**config.mk**
```make
export PLATFORM = asap7
export DESIGN_NAME = qspi_host
export DESIGN_NICKNAME = d
export VERILOG_FILES = /design/src/rtl/qspi_pkg.sv /design/src/rtl/qspi_frame_mux.sv /design/src/rtl/qspi_host.sv
export SDC_FILE = /design/constraint.sdc
export NUM_CORES = 1
export LEC_CHECK = 0
export BUFFER_PORTS_ARGS = -buffer_cell BUFx2_ASAP7_75t_R
export CAP_MARGIN = 20
export CORE_UTILIZATION = 40
export CORNER = WC
export DETAILED_ROUTE_END_ITERATION = 8
export GPL_ROUTABILITY_DRIVEN = 0
export SLEW_MARGIN = 10
export SYNTH_ARGS = -nofsm -noshare
export SYNTH_HDL_FRONTEND = slang
export SYNTH_HIERARCHICAL = 1
export SYNTH_MINIMUM_KEEP_SIZE = 0
export SYNTH_SLANG_ARGS = --single-unit
export TNS_END_PERCENT = 20
```
**constraint.sdc**
```tcl
# times in ps, capacitances in fF
create_clock -name clk_slow -period 660 [get_ports clk_slow]
set_input_delay 99 -clock clk_slow [delete_from_list [all_inputs] [get_ports clk_slow]]
set_output_delay 99 -clock clk_slow [all_outputs]
set_load 10 [all_outputs]
```
**src/rtl/qspi_pkg.sv**
```systemverilog
// Shared definitions for the QSPI host engine and the slave-side controller:
// FSM state encoding, header field positions and op codes.
package qspi_pkg;

  // Default link word width; the engine takes its real width from a parameter.
  localparam int QSPI_DW = 16;

  // Header layout: op bit sits at DW-1, burst length starts at bit 0.
  localparam int HDR_LEN_LSB = 0;

  // Op codes carried in the header op bit.
  localparam logic OP_WR = 1'b1;
  localparam logic OP_RD = 1'b0;

  // Host engine states.
  typedef enum logic [2:0] {
    S_IDLE    = 3'd0,
    S_HDR     = 3'd1,
    S_ADDR_HI = 3'd2,
    S_ADDR_LO = 3'd3,
    S_WDATA   = 3'd4,
    S_RWAIT   = 3'd5,
    S_DONE    = 3'd6
  } qspi_state_t;

endpackage

```
**src/rtl/qspi_frame_mux.sv**
```systemverilog
// Selects the outgoing link word for the current frame position and
// registers it onto mosi together with its one-cycle qualifier.
module qspi_frame_mux
  import qspi_pkg::*;
#(
  parameter int DW = QSPI_DW
) (
  input  logic          clk_slow,
  input  logic          rst_slow,
  input  qspi_state_t   state,
  input  logic          issue,
  input  logic [DW-1:0] hdr_word,
  input  logic [DW-1:0] addr_hi,
  input  logic [DW-1:0] addr_lo,
  input  logic [DW-1:0] wr_data,
  output logic [DW-1:0] mosi,
  output logic          mosi_valid
);

  logic [DW-1:0] word_sel;

  // Pick the word belonging to the frame slot the FSM is currently in.
  always_comb begin
    word_sel = '0;
    case (state)
      S_HDR:     word_sel = hdr_word;
      S_ADDR_HI: word_sel = addr_hi;
      S_ADDR_LO: word_sel = addr_lo;
      S_WDATA:   word_sel = wr_data;
      default:   word_sel = '0;
    endcase
  end

  // Register the word on issue; mosi holds its last value between words.
  always_ff @(posedge clk_slow or posedge rst_slow) begin
    if (rst_slow) begin
      mosi       <= '0;
      mosi_valid <= 1'b0;
    end else begin
      mosi_valid <= issue;
      if (issue) begin
        mosi <= word_sel;
      end
    end
  end

endmodule

```
**src/rtl/qspi_host.sv**
```systemverilog
// Host-side QSPI word transaction engine. Frames one read or write request
// into header / address / data link words and collects returned read words.
//
// state     | meaning
// ----------+--------------------------------------------------------------
// S_IDLE    | ready for a request; latches op, address and length on accept
// S_HDR     | issue header word {op, 0.., len}
// S_ADDR_HI | issue upper address word (zero-extended)
// S_ADDR_LO | issue lower address word
// S_WDATA   | pass len+1 payload words from wr_data to the link
// S_RWAIT   | collect len+1 miso words, abort on read timeout
// S_DONE    | pulse done, return to idle
module qspi_host
  import qspi_pkg::*;
#(
  parameter int DW      = QSPI_DW,
  parameter int CTRL_AW = 22,
  parameter int LEN_W   = 9,
  parameter int TO_W    = 12
) (
  input  logic               clk_slow,
  input  logic               rst_slow,
  input  logic               req_valid,
  output logic               req_ready,
  input  logic               req_write,
  input  logic [CTRL_AW-1:0] req_addr,
  input  logic [LEN_W-1:0]   req_len,
  input  logic [DW-1:0]      wr_data,
  input  logic               wr_valid,
  output logic               wr_ready,
  output logic [DW-1:0]      rd_data,
  output logic               rd_valid,
  output logic               done,
  output logic               timeout,
  output logic [DW-1:0]      mosi,
  output logic               mosi_valid,
  input  logic               link_full,
  input  logic [DW-1:0]      miso,
  input  logic               miso_valid
);

  // Timeout fires on the cycle the counter would reach all-ones.
  localparam logic [TO_W-1:0] TO_LAST = {{(TO_W-1){1'b1}}, 1'b0};

  qspi_state_t        state;
  logic               op_q;
  logic [CTRL_AW-1:0] addr_q;
  logic [LEN_W-1:0]   len_q;
  logic [LEN_W-1:0]   cnt;
  logic [TO_W-1:0]    tcnt;

  logic               issue;
  logic               frame_slot;
  logic [DW-1:0]      hdr_word;
  logic [DW-1:0]      addr_hi;
  logic [DW-1:0]      addr_lo;

  assign req_ready  = (state == S_IDLE);
  assign wr_ready   = (state == S_WDATA) && !link_full;
  assign frame_slot = (state == S_HDR) || (state == S_ADDR_HI) || (state == S_ADDR_LO);

  // link_full only gates whether a word goes out this cycle.
  assign issue = !link_full && (frame_slot || ((state == S_WDATA) && wr_valid));

  // Build the header and address words from the latched request.
  always_comb begin
    hdr_word                          = '0;
    hdr_word[DW-1]                    = op_q;
    hdr_word[HDR_LEN_LSB +: LEN_W]    = len_q;
  end

  assign addr_hi = DW'(addr_q >> DW);
  assign addr_lo = addr_q[DW-1:0];

  // Transaction sequencing, word counting, read capture and timeout.
  always_ff @(posedge clk_slow or posedge rst_slow) begin
    if (rst_slow) begin
      state    <= S_IDLE;
      op_q     <= OP_RD;
      addr_q   <= '0;
      len_q    <= '0;
      cnt      <= '0;
      tcnt     <= '0;
      rd_data  <= '0;
      rd_valid <= 1'b0;
      done     <= 1'b0;
      timeout  <= 1'b0;
    end else begin
      rd_valid <= 1'b0;
      done     <= 1'b0;
      timeout  <= 1'b0;
      case (state)
        S_IDLE: begin
          if (req_valid) begin
            op_q   <= req_write ? OP_WR : OP_RD;
            addr_q <= req_addr;
            len_q  <= req_len;
            cnt    <= '0;
            tcnt   <= '0;
            state  <= S_HDR;
          end
        end
        S_HDR: begin
          if (!link_full) state <= S_ADDR_HI;
        end
        S_ADDR_HI: begin
          if (!link_full) state <= S_ADDR_LO;
        end
        S_ADDR_LO: begin
          if (!link_full) state <= (op_q == OP_RD) ? S_RWAIT : S_WDATA;
        end
        S_WDATA: begin
          // Compare before incrementing so len = all-ones never wraps early.
          if (wr_valid && !link_full) begin
            if (cnt == len_q) state <= S_DONE;
            else              cnt   <= cnt + 1'b1;
          end
        end
        S_RWAIT: begin
          if (miso_valid) begin
            rd_data  <= miso;
            rd_valid <= 1'b1;
            tcnt     <= '0;
            if (cnt == len_q) state <= S_DONE;
            else              cnt   <= cnt + 1'b1;
          end else if (tcnt == TO_LAST) begin
            timeout <= 1'b1;
            cnt     <= '0;
            tcnt    <= '0;
            state   <= S_IDLE;
          end else begin
            tcnt <= tcnt + 1'b1;
          end
        end
        S_DONE: begin
          done  <= 1'b1;
          state <= S_IDLE;
        end
        default: state <= S_IDLE;
      endcase
    end
  end

  qspi_frame_mux #(.DW(DW)) u_frame_mux (
    .clk_slow   (clk_slow),
    .rst_slow   (rst_slow),
    .state      (state),
    .issue      (issue),
    .hdr_word   (hdr_word),
    .addr_hi    (addr_hi),
    .addr_lo    (addr_lo),
    .wr_data    (wr_data),
    .mosi       (mosi),
    .mosi_valid (mosi_valid)
  );

endmodule

```
* Word level (Yosys, flattened, before mapping)
Cells that the tools add are included.
Widths: inputs -> output; s select.
** Storage, ports and cells
- Register bits after elaboration :: 92
- Input port bits :: 70
- Logic and storage cells :: 72
** Operators by class
- $add $sub $neg :: 2
- Equality and inequality tests :: 14
- Muxes and demuxes :: 28
- Reduce and logical (&&, ||, !) cells :: 16
** Operators by type and width (number)
- $pmux 16 s4 :: 1
- $mux 9 :: 5
- $mux 12 :: 3
- $pmux 9 s3 :: 1
- $mux 3 :: 8
- $pmux 12 s2 :: 1
- $pmux 3 s6 :: 1
- $add 12x1->12 const B :: 1
- $eq 12x12->1 const B :: 1
- $add 9x1->9 const B :: 1
- $eq 3x3->1 const B :: 3
- $eq 9x9->1 :: 1
- $mux 1 :: 8
- $ne 2x2->1 const B :: 4
- $eq 3x2->1 const B :: 2
- $reduce_and 2->1 :: 3
- $reduce_and 6->1 :: 1
- $logic_and 1x1->1 :: 4
- $reduce_and 4->1 :: 1
- $eq 3x1->1 const B :: 1
- $logic_not 3->1 :: 1
- $logic_or 1x1->1 :: 3
- $ne 3x3->1 const B :: 1
- $reduce_bool 3->1 :: 1
- other kinds (3) :: 3

* Depth between registers and ports, before layout
Gate-level depths: netlist of run 1.
- Depth after elaboration :: 5
- Gate-level depth with buffers :: 8
- Gate-level depth less buffers :: 7

* Modules after synthesis
Netlist of run 1, hierarchy kept.
** Modules (own cells, without submodules)
- qspi_host :: times used 1, cells each 391, area an instance 56.279 um^2
- qspi_frame_mux :: times used 1, cells each 147, area an instance 19.493 um^2

* Least setup slack after synthesis of run 1
OpenSTA, ideal clock, no wires.
- Kind :: register -> register
- Start point :: register state[2]
- End point :: register u_frame_mux.mosi[0]
- Arrival time :: 461.1 ps
- Required time :: 620.0 ps
- Slack :: 158.9 ps
- Stages on the path, launching flop included :: 9
- Period minus slack after synthesis :: 501.1 ps
- Path through :: DFFASRHQNx1 > BUFx6f > INVx1 > AND4x1 > AO21x1 > AND2x2 > INVx1 > BUFx2 > AOI22x1
** On the way
- Longest elaborated chain between the ends :: 5
- Elaborated cells on any way between the ends :: 10
- Those cells by class :: eq/ne: 4; mux: 1; reduce/logical: 5
** RTL lines
- start, declared :: RTL line qspi_host.sv:45 : qspi_state_t state;
- start signal, assigned :: RTL line qspi_host.sv:110 : if (!link_full) state <= (op_q == OP_RD) ? S_RWAIT : S_WDATA;
- $eq 3x1->1 / $eq 3x2->1 (equally long branches) :: RTL line qspi_host.sv:60 : assign frame_slot = (state == S_HDR) || (state == S_ADDR_HI) || (state == S_ADDR_LO);
- $logic_or 1x1->1 (2 in series) :: RTL line qspi_host.sv:60
- $logic_or 1x1->1 (*) :: RTL line qspi_host.sv:63 : assign issue = !link_full && (frame_slot || ((state == S_WDATA) && wr_valid));
- $logic_and 1x1->1 (*) :: RTL line qspi_host.sv:63
- named net issue :: RTL line qspi_host.sv:52 : logic issue;
- end signal, assigned :: RTL line qspi_frame_mux.sv:42 : mosi <= word_sel;
- end, declared :: RTL line qspi_frame_mux.sv:16 : output logic [DW-1:0] mosi,
Mark *: on every way through the listed nets, which the timed path passes. The rest lies on a longest branch.
A chain may end at the register's enable or synchronous reset.

* Final worst setup path of run 1
- Start point :: register state[2]
- End point :: register u_frame_mux.mosi[13]
Same word-level chain as after synthesis.

==> results of run 1 <==
-- report_power, final --
group / switching, mW / internal [mW] / leakage, nW
registers: 0.0332 / 0.201 / 220
logic: 0.262 / 0.182 / 586
clock network: 0.0477 / 0.0286 / 28.6
total: 0.343 / 0.411 / 834
-- state kept, by name, indices dropped and copies added, names as in the netlist --
signal / cells
len_q: 9
done: 1
rd_data: 16
cnt: 9
u_frame_mux/mosi: 16
u_frame_mux/mosi_valid: 1
timeout: 1
op_q: 1
tcnt: 12
addr_q: 22
rd_valid: 1
state: 3
-- per-stage QoR --
step                area [µm²]  cells  setup slack, ps
detailed placement        88.3    825             98.9
global route              90.7    844             68.5
CTS                       90.0    841             93.3
floorplan                 80.4    643              159
finish                    90.7    844             84.2
global placement          88.3    825              109
-- what timing repair did --
action                                 in CTS  in global routing
resized for setup                           0                  0
endpoints found under the hold margin       0                  4
hold buffers                                0                  1
-- cell type report --
class | count | area (µm²) | share of cell area, %
Sequential cell | 92 | 34.9 | 38.4
Clock inverter | 6 | 0.569 | 0.627
Tie cell | 108 | 4.72 | 5.21
Inverter | 90 | 4.04 | 4.45
Timing Repair Buffer | 117 | 9.04 | 9.96
Clock buffer | 10 | 1.12 | 1.24
Multi-Input combinational cell | 321 | 33.4 | 36.9
Tap cell | 100 | 2.92 | 3.21
-- cells by family (layout without fill, tap and decap cells) --
| logic type | after synthesis | in the layout | synth area share (%) |
|---|---|---|---|
| AOI/OAI and AO/OA | 188 | 188 | 27.0 |
| xor gates and xnor gates | 10 | 10 | 2.12 |
| buffers and inverters | 122 | 223 | 9.66 |
| DFF | 92 | 92 | 46.0 |
| other | 3 | 108 | 0.173 |
| and+or+nand+nor | 123 | 123 | 15.0 |
-- cells in the mapped netlist, types with 3 or more instances --
| library cell | count |
|---|---|
| AOI21x1 | 12 |
| BUFx6f | 6 |
| NAND2x1 | 7 |
| AND2x2 | 25 |
| OR4x1 | 7 |
| DFFASRHQNx1 | 92 |
| OR3x1 | 13 |
| AND3x1 | 26 |
| AOI211x1 | 3 |
| AOI22x1 | 18 |
| NOR2x1 | 8 |
| OA21x2 | 66 |
| OR2x2 | 22 |
| XOR2x2 | 8 |
| OA211x2 | 7 |
| AO22x1 | 3 |
| OA22x2 | 5 |
| OR5x1 | 4 |
| AO21x1 | 57 |
| INVx1 | 86 |
| INVx2 | 3 |
| OAI21x1 | 10 |
| BUFx2 | 19 |
-- worst paths after layout --
kind	startpoint	slack (ps)	end	depth (start not counted)
max in group asynchronous	rst_slow	469	addr_q[16]$_DFFE_PP0P_	5
worst max-delay path	state[2]$_DFFE_PP0P_	84	u_frame_mux/mosi[13]$_DFFE_PP0P_	7
worst min-delay path	req_len[1]	29	len_q[1]$_DFFE_PP0P_	2
worst max register to register	state[2]$_DFFE_PP0P_	84	u_frame_mux/mosi[13]$_DFFE_PP0P_	7
min in group asynchronous	rst_slow	35	addr_q[14]$_DFFE_PP0P_	3
worst min register to register	u_frame_mux/mosi[10]$_DFFE_PP0P_	82	u_frame_mux/mosi[10]$_DFFE_PP0P_	1
-- metal layers --
layer / track usage [%] / up-vias / wire length, µm
M4: 2.00 / 76 / 156
M1: - / 2101 / -
M7: 0 / - / 0
M3: 14.8 / 343 / 752
M2: 20.0 / 3096 / 666
M6: 0 / 0 / 0
M5: 3.02 / 0 / 74
-- cell usage in the layout, fill, tap and decap left out, types with 2 or more instances in the layout --
cell,count
AND2x2,25
AND3x1,26
AND5x1,2
AO21x1,57
AO22x1,3
AOI211x1,3
AOI21x1,12
AOI22x1,18
BUFx16f,2
BUFx2,114
BUFx4,9
DFFASRHQNx1,92
INVx1,85
INVx2,3
INVx3,3
INVx4,2
INVx5,2
NAND2x1,7
NOR2x1,8
NOR3x1,2
OA211x2,7
OA21x2,66
OA22x2,5
OAI21x1,10
OAI22x1,2
OR2x2,22
OR3x1,13
OR4x1,7
OR5x1,4
TIEHIx1,92
TIELOx1,16
XNOR2x2,2
XOR2x2,8
==> impl_metrics.yaml, run 1 <==
global_route:
  grt_overflow: 0
  grt_usage_pct: 8.09
  grt_pass1_wl_um: 2570
  grt_max_degree: 57
  grt_pass1_vias: 5111
die:
  rows: 50
  ios: 108
  core_area_um2: 185
  die_w_um: 15.8
  start_util_pct: 40.9
  die_height_um: 15.8
  die_area_um2: 248
logic_synthesis:
  syn_area_per_cell_um2: 0.141
  async_reset_ff_share_pct: 100
  yosysTopAreaCell: "DFFASRHQNx1"
  ys_ff_latch: 92
  synth_area_leaders: "DFFASRHQNx1 46%, OA21x2 8.9%, AO21x1 6.6%"
  yosys.cell_types.count: 46
  yosysTopAreaCellShare_pct: 46.0
  seq_area_frac_synth_pct: 46.0
  synthesis.area_um2: 75.8
  syn_inst: 538
  synth_flop_cell: "DFFASRHQNx1"
  yosys_warnings: 33
detailed_routing:
  drcViolationCount: 0
  vias: 5616
  via_per_inst: 6.65
  wl_um: 1650
  wl_per_cell_um: 1.95
  drt_iter0_drc: 161
  firstDrtPassIters: 4
  ant_nets: 0
pwr:
  power_mw: 0.755
  total_leakage_power_nw: 834
  powerDensity_nw_per_um2: 8320
  peakVddDrop_mv: 1.86
clocking:
  clock_latency_ps: 99
  cts_buffers: 9
  post_cts.repair.setup_buffers: 0
  cts_tree: "built"
  clk_pin_slew_worst_paths_ps: 44
  clock-sinks: 92
  cts_root_buf: "BUFx4"
  cts_buffer_depth: 2
  cts_max_level: 3
sta:
  clock_skew_ps: 8.74
  maxSlewHeadroom_pct: 24.4
  period_needed_ps: 576
  worstMarginPinSlew_ps: 242
  setup_viol: 0
  tns_ps: 0
  finalMaxSlewViolations: 0
  timing.final.crit_share_pct: 87.2
  fmax_mhz: 1740
  finalHoldViolCount: 0
  rsz0062_at_grt: "false"
  fin_hold_ws_ps: 28.8
layout:
  nFillCells: 1001
  syn2layout_area_growth_pct: 19.7
  final_core_util_pct: 49.0
  num_antenna_cells: 0
  drive_gt1_share_pct: 37.8
  nets: 809
critical_path:
  slowest_stage: "DFFASRHQNx1"
  crit_buf_inv: 2
  worstSetupEndpointType: "register"
  critPathKind: "register to register"
  arrival_ps: 645
  path_delay_family: "buffers and inverters"
  startpoint_type: "register"
  crit_required_ps: 729
  max_stage_delay_ps: 158
  path_max_fanout: 18
  path_cells: "INVx1 > AND4x1 > AO21x1 > AND2x2 > INVx1 > AO21x1 > OA22x2"
place:
  io_buffers: 107
  place_hpwl_um: 1220
flow_run:
  drv_cap: 0
run_status:
  outcome: "complete, no violations"
hold_path:
  hp-class: "primary input to register"
No activity file was read; power rests on OpenSTA's default activity.
==> run 2, diff against run 1 <==
--- a/config.mk
+++ b/config.mk
@@ -7,10 +7,12 @@
 export LEC_CHECK = 0
 export BUFFER_PORTS_ARGS = -buffer_cell BUFx2_ASAP7_75t_R
 export CAP_MARGIN = 20
-export CORE_UTILIZATION = 40
+export CORE_MARGIN = 0.75
+export CORE_UTILIZATION = 57
 export CORNER = WC
 export DETAILED_ROUTE_END_ITERATION = 8
 export GPL_ROUTABILITY_DRIVEN = 0
+export PLACE_DENSITY = 0.82
 export SLEW_MARGIN = 10
 export SYNTH_ARGS = -nofsm -noshare
 export SYNTH_HDL_FRONTEND = slang
==> constraint.sdc (replaced) <==
# times in ps, capacitances in fF
create_clock -name clk_slow -period 660 [get_ports clk_slow]
set_input_delay 198 -clock clk_slow [delete_from_list [all_inputs] [get_ports clk_slow]]
set_output_delay 198 -clock clk_slow [all_outputs]
set_load 10 [all_outputs]
==> run 2 against run 1 <==
  * Setup slack got worse by 50 ps
  * Sequential cell count did not move
  * Power fell by 0.61%
  * Wire length fell by 11%
  * Utilization rose by 20 points
  * Combinational power barely moved
  * Sequential power barely moved
  * Via count fell by 2.0%
  * Clock-buffer cell count did not move
  * Clock power fell by 2%
  * First-iteration DRC count rose by 3.1%
==> impl_metrics.yaml, run 2 (synthesized netlist as in run 1, its figures left out) <==
global_route:
  grt_usage_pct: 11.0
  grt_max_degree: 40
  grt_overflow: 0
  grt_pass1_vias: 5166
  grt_pass1_wl_um: 2370
detailed_routing:
  vias: 5502
  wl_um: 1470
  wl_per_cell_um: 1.78
  drcViolationCount: 0
  via_per_inst: 6.65
  wl_m4_um: 177
  ant_nets: 0
  wl_m2_um: 532
  m3_length_um: 700
  drt_iter0_drc: 166
  firstDrtPassIters: 3
hold_path:
  hp-class: "register to register"
critical_path:
  critPathKind: "register to primary output"
  arrival_ps: 428
  worstSetupEndpointType: "primary output"
  path_delay_family: "flip-flops"
  max_stage_delay_ps: 159
  crit_buf_inv: 1
  path_cells: "AND3x1 > BUFx2"
  crit_required_ps: 462
  path_max_fanout: 14
  slowest_stage: "DFFASRHQNx1"
  startpoint_type: "register"
sta:
  worstMarginPinSlew_ps: 213
  setup_viol: 0
  period_needed_ps: 626
  finalHoldViolCount: 0
  clock_skew_ps: 7.87
  timing.final.crit_share_pct: 94.9
  rsz0062_at_grt: "false"
  maxSlewHeadroom_pct: 33.4
  fmax_mhz: 1600
  tns_ps: 0
  finalMaxSlewViolations: 0
  final.setup.worst_slack_ps: 33.9
place:
  place_area_um2: 88.0
  place_ws_ps: 96.0
  io_buffers: 107
  place_hpwl_um: 1120
layout:
  largest_reg_flops: 22
  nFillCells: 736
  syn2layout_area_growth_pct: 18.4
  final_cell_mix: "114 x BUFx2, 92 x DFFASRHQNx1, 92 x TIEHIx1"
  top_register: "addr_q"
  num_antenna_cells: 0
  final_cell_area_um2: 89.7
  nets: 808
  drive_gt1_share_pct: 37.7
  reg_top3: "addr_q x22, rd_data x16, u_frame_mux/mosi x16"
  mostFrequentLayoutCell: "BUFx2"
clocking:
  cts_resized: 0
  cts_buffer_depth: 2
  clock-sinks: 92
  cts_buffers: 9
  ctsHoldBuffers: 0
  cts_max_level: 3
  clk_pin_slew_worst_paths_ps: 42
  cts_root_buf: "BUFx4"
  post_cts.repair.setup_buffers: 0
  cts_tree: "built"
  clock_latency_ps: 98
die:
  core_area_um2: 130
  start_util_pct: 58.1
  rows: 42
  die_w_um: 13.0
  die_area_um2: 170
  ios: 108
  die_height_um: 13.0
pwr:
  peakVddDrop_mv: 3.03
  powerDensity_nw_per_um2: 8360
  total_leakage_power_nw: 822
flow_run:
  drv_cap: 0
run_status:
  outcome: "complete, no violations"
run 2: cell types whose count changed in the layout (fill, tap and decap cells not counted):
cell     delta
BUFx8       +1
BUFx16f     -2
BUFx10      -1
INVx6       +1
BUFx5       +1
INVx5       -1
run 2: area by class of cell:
type,count,area (µm²),area share [%]
repair buffers,116,8.51,9.49
well taps,84,2.45,2.73
tie cells,108,4.72,5.26
multi-input cells,321,33.4,37.3
inverters,90,4.04,4.50
flip-flops and latches,92,34.9,38.9
clock buffers,10,1.09,1.22
clock inverters,6,0.583,0.650
run 2: final timing paths:
check | slack, ps | from | end | cells after the start
worst max-delay path | 34 | state[0]$_DFFE_PP0P_ | req_ready | 2
worst min-delay path | 84 | u_frame_mux/mosi[10]$_DFFE_PP0P_ | u_frame_mux/mosi[10]$_DFFE_PP0P_ | 1
worst max register to register | 93 | state[0]$_DFFE_PP0P_ | u_frame_mux/mosi[14]$_DFFE_PP0P_ | 5
worst min register to register | 84 | u_frame_mux/mosi[10]$_DFFE_PP0P_ | u_frame_mux/mosi[10]$_DFFE_PP0P_ | 1
max in group asynchronous | 346 | rst_slow | len_q[3]$_DFFE_PP0P_ | 3
min in group asynchronous | 137 | rst_slow | rd_data[8]$_DFFE_PP0P_ | 2
run 2: routing by layer:
| layer | track usage, % | share of wire [%] |
|---|---|---|
| M3 | 21.3 | 48 |
| M5 | 3.81 | 4.2 |
| M4 | 2.96 | 12 |
| M6 | 0 | 0 |
| M2 | 26.3 | 36 |
| M7 | 0 | 0 |
run 2: power breakdown:
group / leakage (nW) / switching, mW / total [mW] / internal [mW]
Combinational: 574 / 0.260 / 0.442 / 0.182
Clock: 28.1 / 0.0468 / 0.0745 / 0.0277
Sequential: 220 / 0.0329 / 0.234 / 0.201
Total: 822 / 0.339 / 0.750 / 0.410
run 2: stage by stage:
stage	hold WS (ps)	cells	util [%]	power, mW
after floorplan	80.6	643	-	0.635
after global placement	83.4	811	67.5	0.673
after detailed placement	85.5	811	67.5	0.680
after CTS	84.6	827	68.8	0.752
after global routing	87.6	827	68.8	0.777
final	83.9	827	68.8	0.750
run 2: worst reg2reg max path, stage delays in order (launching register included):
cell and delay (ps):
DFFASRHQNx1 159, INVx1 97, INVx2 72, AND3x1 123
AO21x1 57, OA22x2 33
